File: config.mk
export PLATFORM = asap7
export DESIGN_NAME = step_dec_seq
export DESIGN_NICKNAME = d
export VERILOG_FILES = /design/src/rtl/gpp_dec_pkg.sv /design/src/rtl/dec_onehot_msb.sv /design/src/rtl/step_dec_seq.sv
export SDC_FILE = /design/constraint.sdc
export NUM_CORES = 1
export LEC_CHECK = 0
export ABC_CLOCK_PERIOD_IN_PS = 380
export BUFFER_PORTS_ARGS = -buffer_cell BUFx4_ASAP7_75t_R
export CAP_MARGIN = 15
export CORE_ASPECT_RATIO = 1.1
export CORE_UTILIZATION = 44
export CORNER = BC
export CTS_CLUSTER_SIZE = 28
export DETAILED_ROUTE_END_ITERATION = 16
export HOLD_SLACK_MARGIN = 3.0
export PLACE_DENSITY = 0.71
export SYNTH_ARGS = -nofsm -noshare
export SYNTH_HDL_FRONTEND = slang
export SYNTH_SLANG_ARGS = --single-unit
File: constraint.sdc
# times in ps, capacitances in fF
create_clock -name Clock -period 380 [get_ports Clock]
set_input_delay 57 -clock Clock [delete_from_list [all_inputs] [get_ports Clock]]
set_output_delay 57 -clock Clock [all_outputs]
set_load 0.5 [all_outputs]
File: src/rtl/gpp_dec_pkg.sv
// Shared definitions for the processor-control decoders: mode encodings and
// the MSB-first one-hot helper (code 0 lights the top bit).
package gpp_dec_pkg;

    localparam logic MODE_DECODE = 1'b0;
    localparam logic MODE_STEP   = 1'b1;

    localparam int ONEHOT_MAX_N = 8;

    // Bits above 2**n-1 stay zero; out-of-range codes give an all-zero result.
    function automatic logic [2**ONEHOT_MAX_N-1:0] onehot_msb(
        input logic [ONEHOT_MAX_N-1:0] sel,
        input int                      n
    );
        logic [2**ONEHOT_MAX_N-1:0] code;
        code = '0;
        if (int'(sel) <= (2**n - 1)) begin
            code[(2**n - 1) - int'(sel)] = 1'b1;
        end
        return code;
    endfunction

endpackage

File: src/rtl/dec_onehot_msb.sv
// Combinational N-to-2^N decoder with enable, MSB-first: sel=0 drives the
// top output bit, sel=2**N-1 drives bit 0.
module dec_onehot_msb #(
    parameter int N = 3
) (
    input  logic [N-1:0]      sel,
    input  logic              en,
    output logic [2**N-1:0]   y
);

    genvar gi;
    generate
        for (gi = 0; gi < 2**N; gi++) begin : g_bit
            assign y[gi] = en && (sel == N'(2**N - 1 - gi));
        end
    endgenerate

endmodule

File: src/rtl/step_dec_seq.sv
// Registered one-hot decoder with a built-in control-step counter. Decode mode
// captures w; step mode counts T0..T(LAST_STEP) with clear/load/step priority.
module step_dec_seq
    import gpp_dec_pkg::*;
#(
    parameter int N         = 3,
    parameter int LAST_STEP = 2**N - 1,
    parameter bit WRAP      = 1'b1
) (
    input  logic               Clock,
    input  logic               Resetn,
    input  logic               Mode,
    input  logic               En,
    input  logic [N-1:0]       w,
    input  logic               Clear,
    input  logic               Load,
    input  logic [N-1:0]       LdVal,
    input  logic               Step,
    output logic [2**N-1:0]    y,
    output logic [N-1:0]       Count,
    output logic               Last,
    output logic               Wrapped
);

    generate
        if (LAST_STEP > 2**N - 1 || LAST_STEP < 0) begin : g_bad_last_step
            $error("step_dec_seq: LAST_STEP must lie in 0..2**N-1");
        end
    endgenerate

    localparam logic [N-1:0] LAST_SEL = N'(LAST_STEP);

    logic [N-1:0]    sel_reg;
    logic [N-1:0]    sel_next;
    logic [2**N-1:0] y_reg;
    logic [2**N-1:0] y_next;
    logic            last_reg;
    logic            wrapped_reg;
    logic            wrap_hit;

    // Priority Clear > Load > Step > hold; decode mode simply follows w.
    // A sel left above LAST_STEP by a mode switch is treated like LAST_STEP
    // for the wrap/saturate decision.
    always_comb begin
        sel_next = sel_reg;
        if (Clear) begin
            sel_next = '0;
        end else if (Mode == MODE_DECODE) begin
            sel_next = w;
        end else if (Load) begin
            sel_next = (LdVal > LAST_SEL) ? LAST_SEL : LdVal;
        end else if (Step) begin
            if (sel_reg < LAST_SEL) begin
                sel_next = sel_reg + 1'b1;
            end else if (WRAP) begin
                sel_next = '0;
            end
        end
    end

    assign wrap_hit = (Mode == MODE_STEP) && Step && !Clear && !Load
                      && WRAP && (sel_reg == LAST_SEL);

    dec_onehot_msb #(.N(N)) u_dec (
        .sel (sel_next),
        .en  (En),
        .y   (y_next)
    );

    // y, Count and Last are all loaded from sel_next so they never skew.
    always_ff @(posedge Clock or negedge Resetn) begin
        if (!Resetn) begin
            sel_reg     <= '0;
            y_reg       <= '0;
            last_reg    <= 1'b0;
            wrapped_reg <= 1'b0;
        end else begin
            sel_reg     <= sel_next;
            y_reg       <= y_next;
            last_reg    <= (Mode == MODE_STEP) && (sel_next == LAST_SEL);
            wrapped_reg <= wrap_hit;
        end
    end

    assign y       = y_reg;
    assign Count   = sel_reg;
    assign Last    = last_reg;
    assign Wrapped = wrapped_reg;

endmodule
---- Word level (Yosys, flattened, before mapping) ----
Index checks and enable logic that the tools add are counted.
word-level totals
  logic and storage cells ................. 35
  flip-flop bits (word level) ............. 13
  output and inout port bits .............. 13
  bits of input ports ..................... 13
cells by class
  magnitude comparators ................... 1
  add/subtract/negate cells ............... 1
  equal/unequal tests ..................... 8
  muxes and demuxes ....................... 5
  reduce and logical (&&, ||, !) cells .... 16
operators by type and width
  kind                                                  count
  equality test 3 bit (second input constant)           5
  2-to-1 mux 3 bit                                      5
  logical AND 1 bit                                     13
  equality test 3 x 2 -> 1 bit (second input constant)  2
  adder 3 x 1 -> 3 bit (second input constant)          1
  equality test 3 x 1 -> 1 bit (second input constant)  1
  zero test 3 bit                                       1
  < comparator 3 bit (second input constant)            1
  zero test 1 bit                                       2

---- Longest topological paths before layout ----
Gate-level depths: netlist (run 1).
  depth after elaboration ................. 8
  mapped depth ............................ 5
  mapped depth without buffers ............ 5

---- Hierarchy ----
A second synthesis (run 1) with hierarchy kept.
unflattened totals
  cells, all modules ...................... 65
  area, all modules ....................... 9.477 um^2
modules (own cells, without submodules)
  module          area each (um^2)  cells each  sequential area each (um^2)  times used
  step_dec_seq    8.340             53          4.928                        1
  dec_onehot_msb  1.137             12          0.000                        1

---- Worst setup path before layout (run 1) ----
OpenSTA, ideal clock, no wires.
  path kind ............................... register to register
  from .................................... register sel_reg[0], in the netlist Count[0]
  to ...................................... register y_reg[4], in the netlist y[4]
  data required time ...................... 365.2 ps
  setup time .............................. 14.8 ps
  period minus slack after synthesis ...... 169.5 ps
  stages on the path, launching flop included .. 6
  slack ................................... 210.5 ps
  path buffers ............................ 0
  data arrival time ....................... 154.7 ps
  path through ............................ DFFASRHQNx1 XOR2x1 OA211x2 NOR3x2 AND2x4 AND3x2
between the ends
  word-level cells in the longest chain between the ends .. 8
  elaborated cells between the ends (all ways) .. 9
  classes of those cells .................. add/sub (1); order compare (1); eq/ne (1); mux (5); reduce/logical (1)
RTL lines
  element                                                     RTL line                                source
  start: declaration                                          step_dec_seq.sv:33                      logic [N-1:0] sel_reg;
  start signal: assignment                                    step_dec_seq.sv:78                      sel_reg <= sel_next;
  adder 3 x 1 -> 3 bit or < comparator 3 bit (tied branches)  step_dec_seq.sv:54, step_dec_seq.sv:53
  2-to-1 mux 3 bit                                            step_dec_seq.sv:53                      if (sel_reg < LAST_SEL) begin
  2-to-1 mux 3 bit *                                          step_dec_seq.sv:52                      end else if (Step) begin
  2-to-1 mux 3 bit *                                          step_dec_seq.sv:50                      end else if (Load) begin
  2-to-1 mux 3 bit *                                          step_dec_seq.sv:48                      end else if (Mode == MODE_DECODE) begin
  2-to-1 mux 3 bit *                                          step_dec_seq.sv:46                      if (Clear) begin
  net sel_next[0]                                             step_dec_seq.sv:34                      logic [N-1:0] sel_next;
  equality test 3 x 2 -> 1 bit *                              dec_onehot_msb.sv:14                    assign y[gi] = en && (sel == N'(2**N - 1 - gi));
  logical AND 1 bit *                                         dec_onehot_msb.sv:14
  net u_dec.y[4]                                              dec_onehot_msb.sv:8                     output logic [2**N-1:0] y
  end signal: assignment                                      step_dec_seq.sv:79                      y_reg <= y_next;
  end: declaration                                            step_dec_seq.sv:35                      logic [2**N-1:0] y_reg;
Mark *: on every way through the listed nets, which the timed path passes. The rest lies on a longest branch.

---- Worst setup path after layout (run 1) ----
  from .................................... register sel_reg[0], in the netlist Count[0]
  to ...................................... output port Count[0]
RTL lines
  element           RTL line            source
  end: declaration  step_dec_seq.sv:20  output logic [N-1:0] Count,
No word-level cell between the ends.

==> results.md, run 1 <==
| Metric | Reported |
|---|---|
| Outcome | finished clean |
| Setup crit start kind | flip-flop |
| Port buffer count | 25 |
| Number of cells on the worst reg-to-reg path | 5 |
| Resized cells post-CTS | 0 |
| Top cell types by occurrence after synthesis | INVx1, DFFASRHQNx1, AND3x1 |
| Number of max-slew violations in the final report | 0 |
| Gate count after technology mapping | 71 |
| Rel. slew slack | 86.2% |
| Vias per Instance | 4.86 |
| Total track usage | 5.65% |
| Final hold vios | 0 |
| Pwr/cell area | 6360 nW/um^2 |
| Starting Density | 46.8% |
| Post-CTS Setup Repair Bufs | 0 |
| Gp weighted congestion | 0.510 |
| Layout cell share with drive strength beyond 1 | 44.6% |
| Clock Sinks | 13 |
| Number of distinct library cells after synthesis | 21 |
| Max reg flops | 8 |
| Total leakage power | 6.90 nW |
| Cell Chain, Critical Path | INVx2 > BUFx4 |
| End of the worst register-to-register path | y[4] |
| Synth-to-layout area growth | 42.9% |
| Layout Nets | 126 |
| First-pass GRT wire length | 328 microns |
| Synth top area share | 47.8% |
| Cell with the most instances after synthesis | INVx1 |
| Total placed cells including tap cells | 144 |
| CP endpoint kind | output port |
| Routed M3 length | 99 microns |
| Total standard cell area after synthesis | 10.3 sq um |
| RSZ-0062 raised after global routing | no |
| Register bit count reported by yosys | 13 |
| Starting DRT DRC Count | 10 |
| Post-route minimum period | 182 ps |
| Critical path fanouts, max | 5 |
| Worst-Skew Late Latency | 30 ps |
| Wire length after detailed routing | 185 microns |
| Synth warnings | 1 |
| Hold Crit Class | in -> async |
| Number of maximum-capacitance violations | 0 |
| Arrival time reported for the critical path endpoint | 125 ps |
| DRC viols | 0 |
| Startpoint of the most critical register-to-register path | Count[0] |
| Largest vdd supply drop | 2.79 mV |
| Slowest library cell on the worst path | DFFASRHQNx1 |
| Clk root buf | BUFx2 |
| F_max | 5510 MHz |
| Die area | 46.8 sq um |
| Sequential area share after synthesis | 47.8% |
| Die Height | 7.08 microns |
| Delay contributed by the slowest stage of the critical path | 59 ps |
| Pin count of the biggest net entering global routing | 14 |
| Ranking of synthesized cells by area | DFFASRHQNx1, INVx1, AO31x2 |
| Antenna Cells | 0 |
| Per-instance average area after synthesis | 0.145 sq um |
| Utilization after layout | 66.8% |
| M4 routed wirelength | 21 microns |
| CTS clock-pin slew for the worst setup and hold paths | 17 ps |
| Standard-cell rows | 18 |
| Post-CTS Hold Fix Bufs | 0 |
| Remaining global-route overflow | 0 |
| Summed area of non-filler cells in the final layout | 14.7 sq um |
| Post-route fraction of the period consumed by the critical path | 47.8% |
| Final cell count without fillers | 148 |
| Final HPWL DP | 164 microns |
| Total routed wire length on the M2 layer | 55 microns |
| Total negative slack | 0 ps |
| Deepest level of the CTS H-tree | 1 |
| Die width | 6.61 microns |
| I/O pin count | 26 |
| Post-synth ARST share | 100% |
| Number of iterations in the first detailed-routing pass | 3 |
| Fill cell total of the finished layout | 133 |
| Reg2Reg Setup Slack | 198 ps |
| Number of global-route vias before repair | 794 |
| Final number of setup-violating endpoints | 0 |
| Number of CTS-inserted buffers | 3 |
| DR WL/cell | 1.25 microns |
| Largest delay contributor family on the critical path | flip-flops |
| Placed Area | 14.4 sq um |
| Clk buf depth | 2 |
| Measured slew at the worst slew-check pin | 44.1 ps |
| Number of routed nets with antenna violations | 0 |
| Standard cell core area | 22.0 sq um |
| Required time at the endpoint of the critical path | 323 ps |
| Prevailing post-synth register cell | DFFASRHQNx1 |
| Largest area contributor in the netlist | DFFASRHQNx1 |
| Buf+Inv Stages, Crit Path | 2 |
| Final Skew | 1.96 ps |
| Total number of vias | 720 |
| Critical setup path kind | reg -> out |
| TritonCTS clock tree | built |
routing by layer:
metal	GRT usage (%)	share of wire (%)
M7	0	0
M4	2.48	11
M2	9.42	30
M5	3.20	4.3
M3	12.5	54
M6	0	0
metrics by stage:
stage / setup WS (ps) / hold slack [ps] / total power (W)
3_3_place_gp: 187 / 55.2 / 0.0000644
3_5_place_dp: 187 / 54.7 / 0.0000646
4_1_cts: 199 / 25.7 / 0.0000941
6_report: 198 / 25.2 / 0.0000937
5_1_grt: 194 / 24.2 / 0.0000973
2_1_floorplan: 211 / 40.1 / 0.0000522
cell families after synthesis:
| logic type | after synthesis | share of synthesized area, % |
|---|---|---|
| and+or+nand+nor | 25 | 25.0 |
| buffers and inverters | 20 | 8.91 |
| DFF | 13 | 47.8 |
| AOI/OAI and AO/OA | 11 | 16.1 |
| xor gates and xnor gates | 1 | 1.70 |
| other | 1 | 0.424 |
where the power goes:
| group | leakage (nW) | switching, W | internal (W) |
|---|---|---|---|
| Clock | 0.174 | 0.0000160 | 0.0000140 |
| Sequential | 1.34 | 0.00000174 | 0.0000340 |
| Combinational | 5.39 | 0.0000132 | 0.0000148 |
| Total | 6.90 | 0.0000309 | 0.0000628 |
worst max path at each step:
stage                     startpoint  endpoint  slack, ps  cells past startpoint
after CTS                   Count[0]  Count[0]        199                      2
after global routing        Count[0]      y[4]        194                      5
after floorplan             Count[0]      y[4]        211                      5
after detailed placement        Step      y[4]        187                      6
after global placement          Step      y[4]        187                      6
final                       Count[0]  Count[0]        198                      2
cells in the final DEF, fill, tap and decap left out, drive strengths merged:
cell type and n:
NOR3 1, OR4 3, DFFASRHQN 13, OA21 2, OA211 2, NAND2 2, AO31 2, BUF 29
TIEHI 13, AND3 8, AO21 2, INV 20, OA31 2, OR2 2, XOR2 1, AND2 4
NOR2 2, AND4 3, AO221 1
final cells by class:
cell class                 count  area, sq um  area share, %
tie                           13        0.569           3.86
sequential                    13         4.93           33.5
multi-input combinational     37         4.42           30.0
inverter                      20        0.919           6.24
tap                           36         1.05           7.13
clock buffer                   4        0.292           1.98
timing repair buffer          25         2.55           17.3
Power figures use the tool's default switching activity.
==> run 2, diff against run 1 <==
- ABC_CLOCK_PERIOD_IN_PS: 380 -> 170
- clock period: 380 -> 170 ps (I/O delays scaled with it)
==> run 2 against run 1 <==
Effect of this change: first-iteration DRC count shrank 10%; the flow now finishes with violations (setup timing); sequential power grew 120%; register-to-register slack worse by 200 ps; combinational power is 140% higher; via count up 1.9%; power grew to 2.6 times the previous value; worst setup slack got worse by 200 ps; global-route usage decreased by 0.46 points; largest cell class unchanged.
==> results.md, run 2 (synthesis results as in run 1) <==
| Metric | Reported | Change |
|---|---|---|
| Delay contributed by the slowest stage of the critical path | 57 ps | -2 ps |
| Gp weighted congestion | 0.517 | +1.2% |
| Most common cell after layout, fill and taps aside | BUFx4 |  |
| Starting DRT DRC Count | 9 | -1 |
| Post-layout power | 0.000248 W | +160% |
| Clock Sinks | 13 | unchanged |
| Number of global-route vias before repair | 752 | -5.3% |
| Synth-to-layout area growth | 49.1% |  |
| Total number of vias | 734 | +1.9% |
| Final HPWL DP | 160 microns | -2.3% |
| M4 routed wirelength | 17 microns | -19% |
| Cell Chain, Critical Path | XOR2x1 > OA211x2 > NOR3x2 > BUFx6f > AND4x1 |  |
| Number of iterations in the first detailed-routing pass | 4 | +1 |
| Number of routed nets with antenna violations | 0 | unchanged |
| Total routed wire length on the M2 layer | 56 microns | +1.8% |
| I/O pin count | 26 | unchanged |
| DR WL/cell | 1.18 microns | -5.4% |
| Flop pwr share | 32.1% | -6.0 points |
| Resized cells post-CTS | 0 | unchanged |
| Worst-Skew Late Latency | 31 ps | about the same |
| Outcome | finished with violations |  |
| CTS clock-pin slew for the worst setup and hold paths | 19 ps | +2 ps |
| Clk buf depth | 2 | unchanged |
| Hold Crit Class | in -> async |  |
| Number of maximum-capacitance violations | 0 | unchanged |
| Layout cell share with drive strength beyond 1 | 47.0% | +2.4 points |
| Switching power as a share of total power | 29.0% | -4.0 points |
| Layout Nets | 131 | +4.0% |
| NetSw | 0.0000718 W | +130% |
| Fill cell total of the finished layout | 130 | -2.3% |
| F_max | 5750 MHz |  |
| Start point of the critical path | Count[0] |  |
| Startpoint of the most critical register-to-register path | Count[0] |  |
| Total negative slack | -15.2 ps | -15.2 ps |
| Rel. slew slack | 87.3% | +1.1 points |
| Total placed cells including tap cells | 148 | +2.8% |
| Utilization after layout | 69.7% | +2.9 points |
| Largest delay contributor family on the critical path | flip-flops |  |
| Number of CTS-inserted buffers | 3 | unchanged |
| Vias per Instance | 4.80 | -1.4% |
| Largest vdd supply drop | 7.67 mV | +180% |
| Critical setup path kind | reg -> reg |  |
| Placed Area | 14.8 sq um | +2.8% |
| Wire length after detailed routing | 181 microns | -2.2% |
| Violated checks | setup timing |  |
| Standard-cell rows | 18 | unchanged |
| Required time at the endpoint of the critical path | 186 ps | -137 ps |
| Die area | 46.8 sq um | unchanged |
| RSZ-0062 raised after global routing | yes |  |
| Worst path setup slack after routing | -4.02 ps | -202 ps |
| Standard cell core area | 22.0 sq um | unchanged |
| Final cell count without fillers | 153 | +3.4% |
| Measured slew at the worst slew-check pin | 40.5 ps | -3.54 ps |
| Critical path fanouts, max | 4 | -1 |
| Power Internal | 0.000176 W | +180% |
| Post-route minimum period | 174 ps |  |
| CP endpoint kind | flip-flop |  |
| Starting Density | 46.8% | unchanged |
| Number of max-slew violations in the final report | 0 | unchanged |
| First-pass GRT wire length | 307 microns | -6.4% |
| Post-route fraction of the period consumed by the critical path | 102% |  |
| Max reg flops | 8 | unchanged |
| Number of cells on the worst reg-to-reg path | 5 | unchanged |
| Pwr/cell area | 16100 nW/um^2 | +150% |
| Total track usage | 5.20% | -0.46 points |
| Final Skew | 2.90 ps | +0.939 ps |
| Summed area of non-filler cells in the final layout | 15.4 sq um | +4.4% |
| TritonCTS clock tree | built |  |
| Post-CTS Setup Repair Bufs | 0 | unchanged |
| Die Height | 7.08 microns | unchanged |
| Remaining global-route overflow | 0 | unchanged |
| Arrival time reported for the critical path endpoint | 190 ps | +66 ps |
| DRC viols | 0 | unchanged |
| Clk root buf | BUFx2 |  |
| Die width | 6.61 microns | unchanged |
| Buf+Inv Stages, Crit Path | 1 | -1 |
| Antenna Cells | 0 | unchanged |
| Setup crit start kind | flip-flop |  |
| Pin count of the biggest net entering global routing | 14 | unchanged |
| Highest-count cells in the layout ignoring fill and taps | BUFx4, INVx1, DFFASRHQNx1, TIEHIx1, AND3x1 |  |
| Deepest level of the CTS H-tree | 1 | unchanged |
| Slowest library cell on the worst path | DFFASRHQNx1 |  |
| Clock share of power | 40.8% | +8.8 points |
| Total leakage power | 7.62 nW | +10% |
| Port buffer count | 25 | unchanged |
| Logic depth of the worst setup path including buffers | 5 | +3 |
| Logic gate share of total power | 27.1% | -2.8 points |
| Routed M3 length | 99 microns | unchanged |
| Final hold vios | 0 | unchanged |
| Final number of setup-violating endpoints | 5 | +5 |
==> run 2: power by group through the flow <==
stage               sequential (W)  clock [W]  combinational, W
floorplan                0.0000811          0         0.0000356
global placement         0.0000814          0         0.0000663
detailed placement       0.0000814          0         0.0000668
CTS                      0.0000794   0.000101         0.0000673
global route             0.0000795   0.000104         0.0000701
finish                   0.0000795   0.000101         0.0000671
==> run 2: final timing paths <==
| path | to | slack [ps] |
|---|---|---|
| min in group Clock | y[5] | 11 |
| max in group asynchronous | Last | 151 |
| worst min register to register | Wrapped | 57 |
| worst min-delay path | Wrapped | 4 |
| worst max register to register | y[6] | -4 |
| worst max-delay path | y[6] | -4 |
==> run 2: cell type report <==
class	instances	area [sq um]	area share, %
timing repair buffer	30	3.03	19.7
inverter	20	0.919	5.98
tap	36	1.05	6.83
tie	13	0.569	3.70
multi-input combinational	37	4.42	28.7
sequential	13	4.93	32.1
clock buffer	4	0.452	2.94
==> run 2: through the flow <==
step                      setup WS [ps]  hold WS (ps)
after detailed placement           2.36          35.1
final                             -4.02          3.89
after global placement             1.58          35.0
after global routing              -7.41          4.57
after CTS                         -2.93          4.65
after floorplan                   0.504          8.60
==> run 2: metal layers <==
layer  vias to the layer above  part of all wire (%)  GRT usage [%]
M1                         309                     -              -
M2                         384                    31           8.69
M3                          33                    55           11.6
M4                           8                   9.4           2.21
M5                           0                   3.3           2.74
M6                           0                     0              0
M7                           -                     0              0
==> run 2: repair_timing <==
action	4_1_cts	5_1_grt
endpoints found under the hold margin	13	0
hold buffers	1	0
setup endpoints to repair	4	8
pin swaps	3	2
==> run 2: worst reg2reg max path, stage by stage, from the launching register on <==
cell	delay, ps
DFFASRHQNx1	57
XOR2x1	25
OA211x2	29
NOR3x2	13
BUFx6f	14
AND4x1	22
==> run 3, diff against run 2 <==
- ABC_AREA: unset -> 1
- PLACE_DENSITY: 0.71 -> 0.7
- RECOVER_POWER: unset -> 100
==> run 3 against run 2 <==
Effect of this change: the run now ends clean; sequential share of layout area down 1.2 points; worst setup slack improved by 9.1 ps; critical path depth rose by 4; clock skew down 1.3 ps; count of clock-buffer cells in the layout is the same; largest cell class unchanged; largest power group is now registers.
==> results.md, run 3 <==
| Metric | Reported | Change |
|---|---|---|
| Most prevalent standard cell on the critical path | NAND2x2 |  |
| M4 routed wirelength | 18 microns | +5.9% |
| Standard cell core area | 24.4 sq um | +11% |
| Per-instance average area after synthesis | 0.137 sq um | -5.7% |
| Number of max-slew violations in the final report | 0 | unchanged |
| Die area | 49.7 sq um | +6.3% |
| Global routing usage on M3 | 9.39% | -2.2 points |
| Critical path fanouts, max | 4 | unchanged |
| Synth warnings | 1 | unchanged |
| DRC viols | 0 | unchanged |
| Prevailing post-synth register cell | DFFASRHQNx1 |  |
| Post-route fraction of the period consumed by the critical path | 97.0% | -5.4 points |
| Outcome | finished clean |  |
| First-pass GRT wire length | 312 microns | +1.6% |
| Rel. slew slack | 85.5% | -1.8 points |
| Gate count after technology mapping | 82 | +15% |
| Arrival time reported for the critical path endpoint | 182 ps | -8 ps |
| NetSw | 0.0000817 W | +14% |
| Worst-Skew Late Latency | 30 ps | about the same |
| Resized cells post-CTS | 0 | unchanged |
| Critical setup path kind | reg -> reg |  |
| Antenna Cells | 0 | unchanged |
| Hold Crit Class | in -> async |  |
| Clock share of power | 30.5% | -10 points |
| Cell Chain, Critical Path | BUFx3 > INVx4 > NAND2x2 > NAND2x2 > AOI21x1 > OAI21x1 > NOR2x2 > NAND2x2 > NOR2x1 |  |
| Clk buf depth | 2 | unchanged |
| I/O pin count | 26 | unchanged |
| Largest vdd supply drop | 4.37 mV | -43% |
| Layout Nets | 141 | +7.6% |
| Final hold vios | 0 | unchanged |
| Required time at the endpoint of the critical path | 187 ps | about the same |
| Standard-cell rows | 19 | +1 |
| Total standard cell area after synthesis | 11.2 sq um | +8.9% |
| Ranking of synthesized cells by area | DFFASRHQNx1, NOR2x1, INVx1 |  |
| Die Height | 7.30 microns | +3.2% |
| Switching power as a share of total power | 36.7% | +7.7 points |
| Total routed wire length on the M2 layer | 59 microns | +5.4% |
| Post-synth ARST share | 100% | unchanged |
| Starting DRT DRC Count | 11 | +2 |
| Register bit count reported by yosys | 13 | unchanged |
| Final Skew | 1.63 ps | -1.27 ps |
| Pin count of the biggest net entering global routing | 14 | unchanged |
| Deepest level of the CTS H-tree | 1 | unchanged |
| Delay contributed by the slowest stage of the critical path | 44 ps | -13 ps |
| Largest area contributor in the netlist | DFFASRHQNx1 |  |
| Number of iterations in the first detailed-routing pass | 2 | -2 |
| Wire length after detailed routing | 177 microns | -2.2% |
| Clock Sinks | 13 | unchanged |
| Clk root buf | BUFx2 |  |
| Post-layout power | 0.000223 W | -10% |
| Starting Density | 46.1% | -0.71 points |
| DR WL/cell | 1.07 microns | -9.3% |
| Post-route minimum period | 165 ps | -9.15 ps |
| CP endpoint kind | flip-flop |  |
| Number of CTS-inserted buffers | 3 | unchanged |
| Final worst hold slack | 6.96 ps | +3.06 ps |
| Number of global-route vias before repair | 774 | +2.9% |
| GRT busiest layer | M2 |  |
| TritonCTS clock tree | built |  |
| Routed M3 length | 83 microns | -16% |
| Remaining global-route overflow | 0 | unchanged |
| Synth-to-layout area growth | 42.1% |  |
| Cell with the most instances after synthesis | INVx1 |  |
| Die width | 6.82 microns | +3.1% |
| CTS clock-pin slew for the worst setup and hold paths | 17 ps | -2 ps |
| Sequential area share after synthesis | 43.9% | -3.9 points |
| Slowest library cell on the worst path | DFFASRHQNx1 |  |
| Total track usage | 5.19% | -0.010 points |
| Vias per Instance | 4.52 | -5.8% |
| Final number of setup-violating endpoints | 0 | -5 |
| Measured slew at the worst slew-check pin | 46.4 ps | +5.89 ps |
| Logic gate share of total power | 34.5% | +7.4 points |
| Number of maximum-capacitance violations | 0 | unchanged |
| Pwr/cell area | 14000 nW/um^2 | -13% |
| Max reg flops | 8 | unchanged |
| Total leakage power | 7.51 nW | -1.4% |
| Synth top area share | 43.9% | -3.9 points |
| Number of routed nets with antenna violations | 0 | unchanged |
| Power Internal | 0.000141 W | -20% |
| Flop pwr share | 35.0% | +2.9 points |
| Layout cell share with drive strength beyond 1 | 40.2% | -6.9 points |
| GR M2 Demand/Resource | 10.8% | +2.1 points |
| Top cell types by occurrence after synthesis | INVx1, DFFASRHQNx1, NOR2x1, AOI21x1, OAI21x1 |  |
| Gp weighted congestion | 0.484 | -6.3% |
| Setup crit start kind | flip-flop |  |
| Most common cell after layout, fill and taps aside | BUFx4 |  |
| F_max | 6070 MHz | +5.5% |
| Number of distinct library cells after synthesis | 21 | unchanged |
| Highest-count cells in the layout ignoring fill and taps | BUFx4, INVx1, DFFASRHQNx1, TIEHIx1, NOR2x1 |  |
| Global routing usage on M4 | 2.59% | +0.39 points |
| Final HPWL DP | 157 microns | -2.4% |
| Port buffer count | 25 | unchanged |
| Total number of vias | 746 | +1.6% |
| RSZ-0062 raised after global routing | yes |  |
-- run 3: critical path, delay by kind of cell, from the launching register on --
kind / cells / cell delay (ps)
AND/OR/NAND/NOR: 5 / 52
flip-flops: 1 / 44
AO/OA/AOI/OAI: 2 / 29
buffers and inverters: 2 / 25
-- run 3: repair_timing --
| item | in CTS | in global routing |
|---|---|---|
| hold endpoints to repair | 13 | 0 |
| setup buffers | 2 | 0 |
| pin swaps | 4 | 4 |
| setup endpoints to repair | 9 | 5 |
| hold buffers | 1 | 0 |
-- run 3: path summary, 6_finish.rpt --
path                               start       end  slack (ps)  cells past startpoint
worst max-delay path            Count[0]      y[5]           5                      9
worst min-delay path              Resetn      y[5]           7                      2
worst max register to register  Count[0]      y[5]           5                      9
worst min register to register  Count[2]   Wrapped          71                      3
max in group asynchronous         Resetn  Count[2]         152                      2
min in group Clock                 Clear  Count[2]          11                      2
-- run 3: layer usage --
layer,share of wire (%),up-vias
M5,8.5,0
M3,47,37
M2,33,377
M4,10,19
M1,-,313
M7,0,-
M6,0,0
-- run 3: layout make-up --
class                      count  area [sq um]
clock buffer                   4         0.292
tie                           13         0.569
timing repair buffer          31          3.03
sequential                    13          4.93
tap                           38          1.11
inverter                      23          1.11
multi-input combinational     43          4.91
fill                         142          8.43
-- run 3: cell families (layout without fill, tap and decap cells) --
group	count (synthesis)	in the layout	synth area share [%]
xor+xnor	1	1	1.56
buf+inv	25	58	11.9
compound gates	14	14	14.2
other cells	1	13	0.390
flops	13	13	43.9
simple gates	28	28	28.1
-- run 3: power by group through the flow --
stage | Sequential, W | Combinational (W) | Clock (W)
6_report | 0.0000780 | 0.0000768 | 0.0000678
5_1_grt | 0.0000782 | 0.0000806 | 0.0000721
4_1_cts | 0.0000781 | 0.0000777 | 0.0000684
3_5_place_dp | 0.0000811 | 0.0000740 | 0
3_3_place_gp | 0.0000811 | 0.0000738 | 0
2_1_floorplan | 0.0000820 | 0.0000461 | 0
-- run 3: metrics by stage --
| stage | instances | cell area [sq um] | TNS, ps | utilization (%) | worst slack, ps |
|---|---|---|---|---|---|
| 6_report | 165 | 16.0 | 0 | 65.4 | 5.13 |
| 5_1_grt | 165 | 16.0 | -5.09 | 65.4 | -1.72 |
| 4_1_cts | 165 | 16.0 | 0 | 65.6 | 1.09 |
| 3_5_place_dp | 158 | 15.4 | -4.96 | 63.3 | -1.46 |
| 3_3_place_gp | 158 | 15.4 | 0 | 63.3 | 0.932 |
| 2_1_floorplan | 94 | 11.8 | 0 | - | 3.81 |
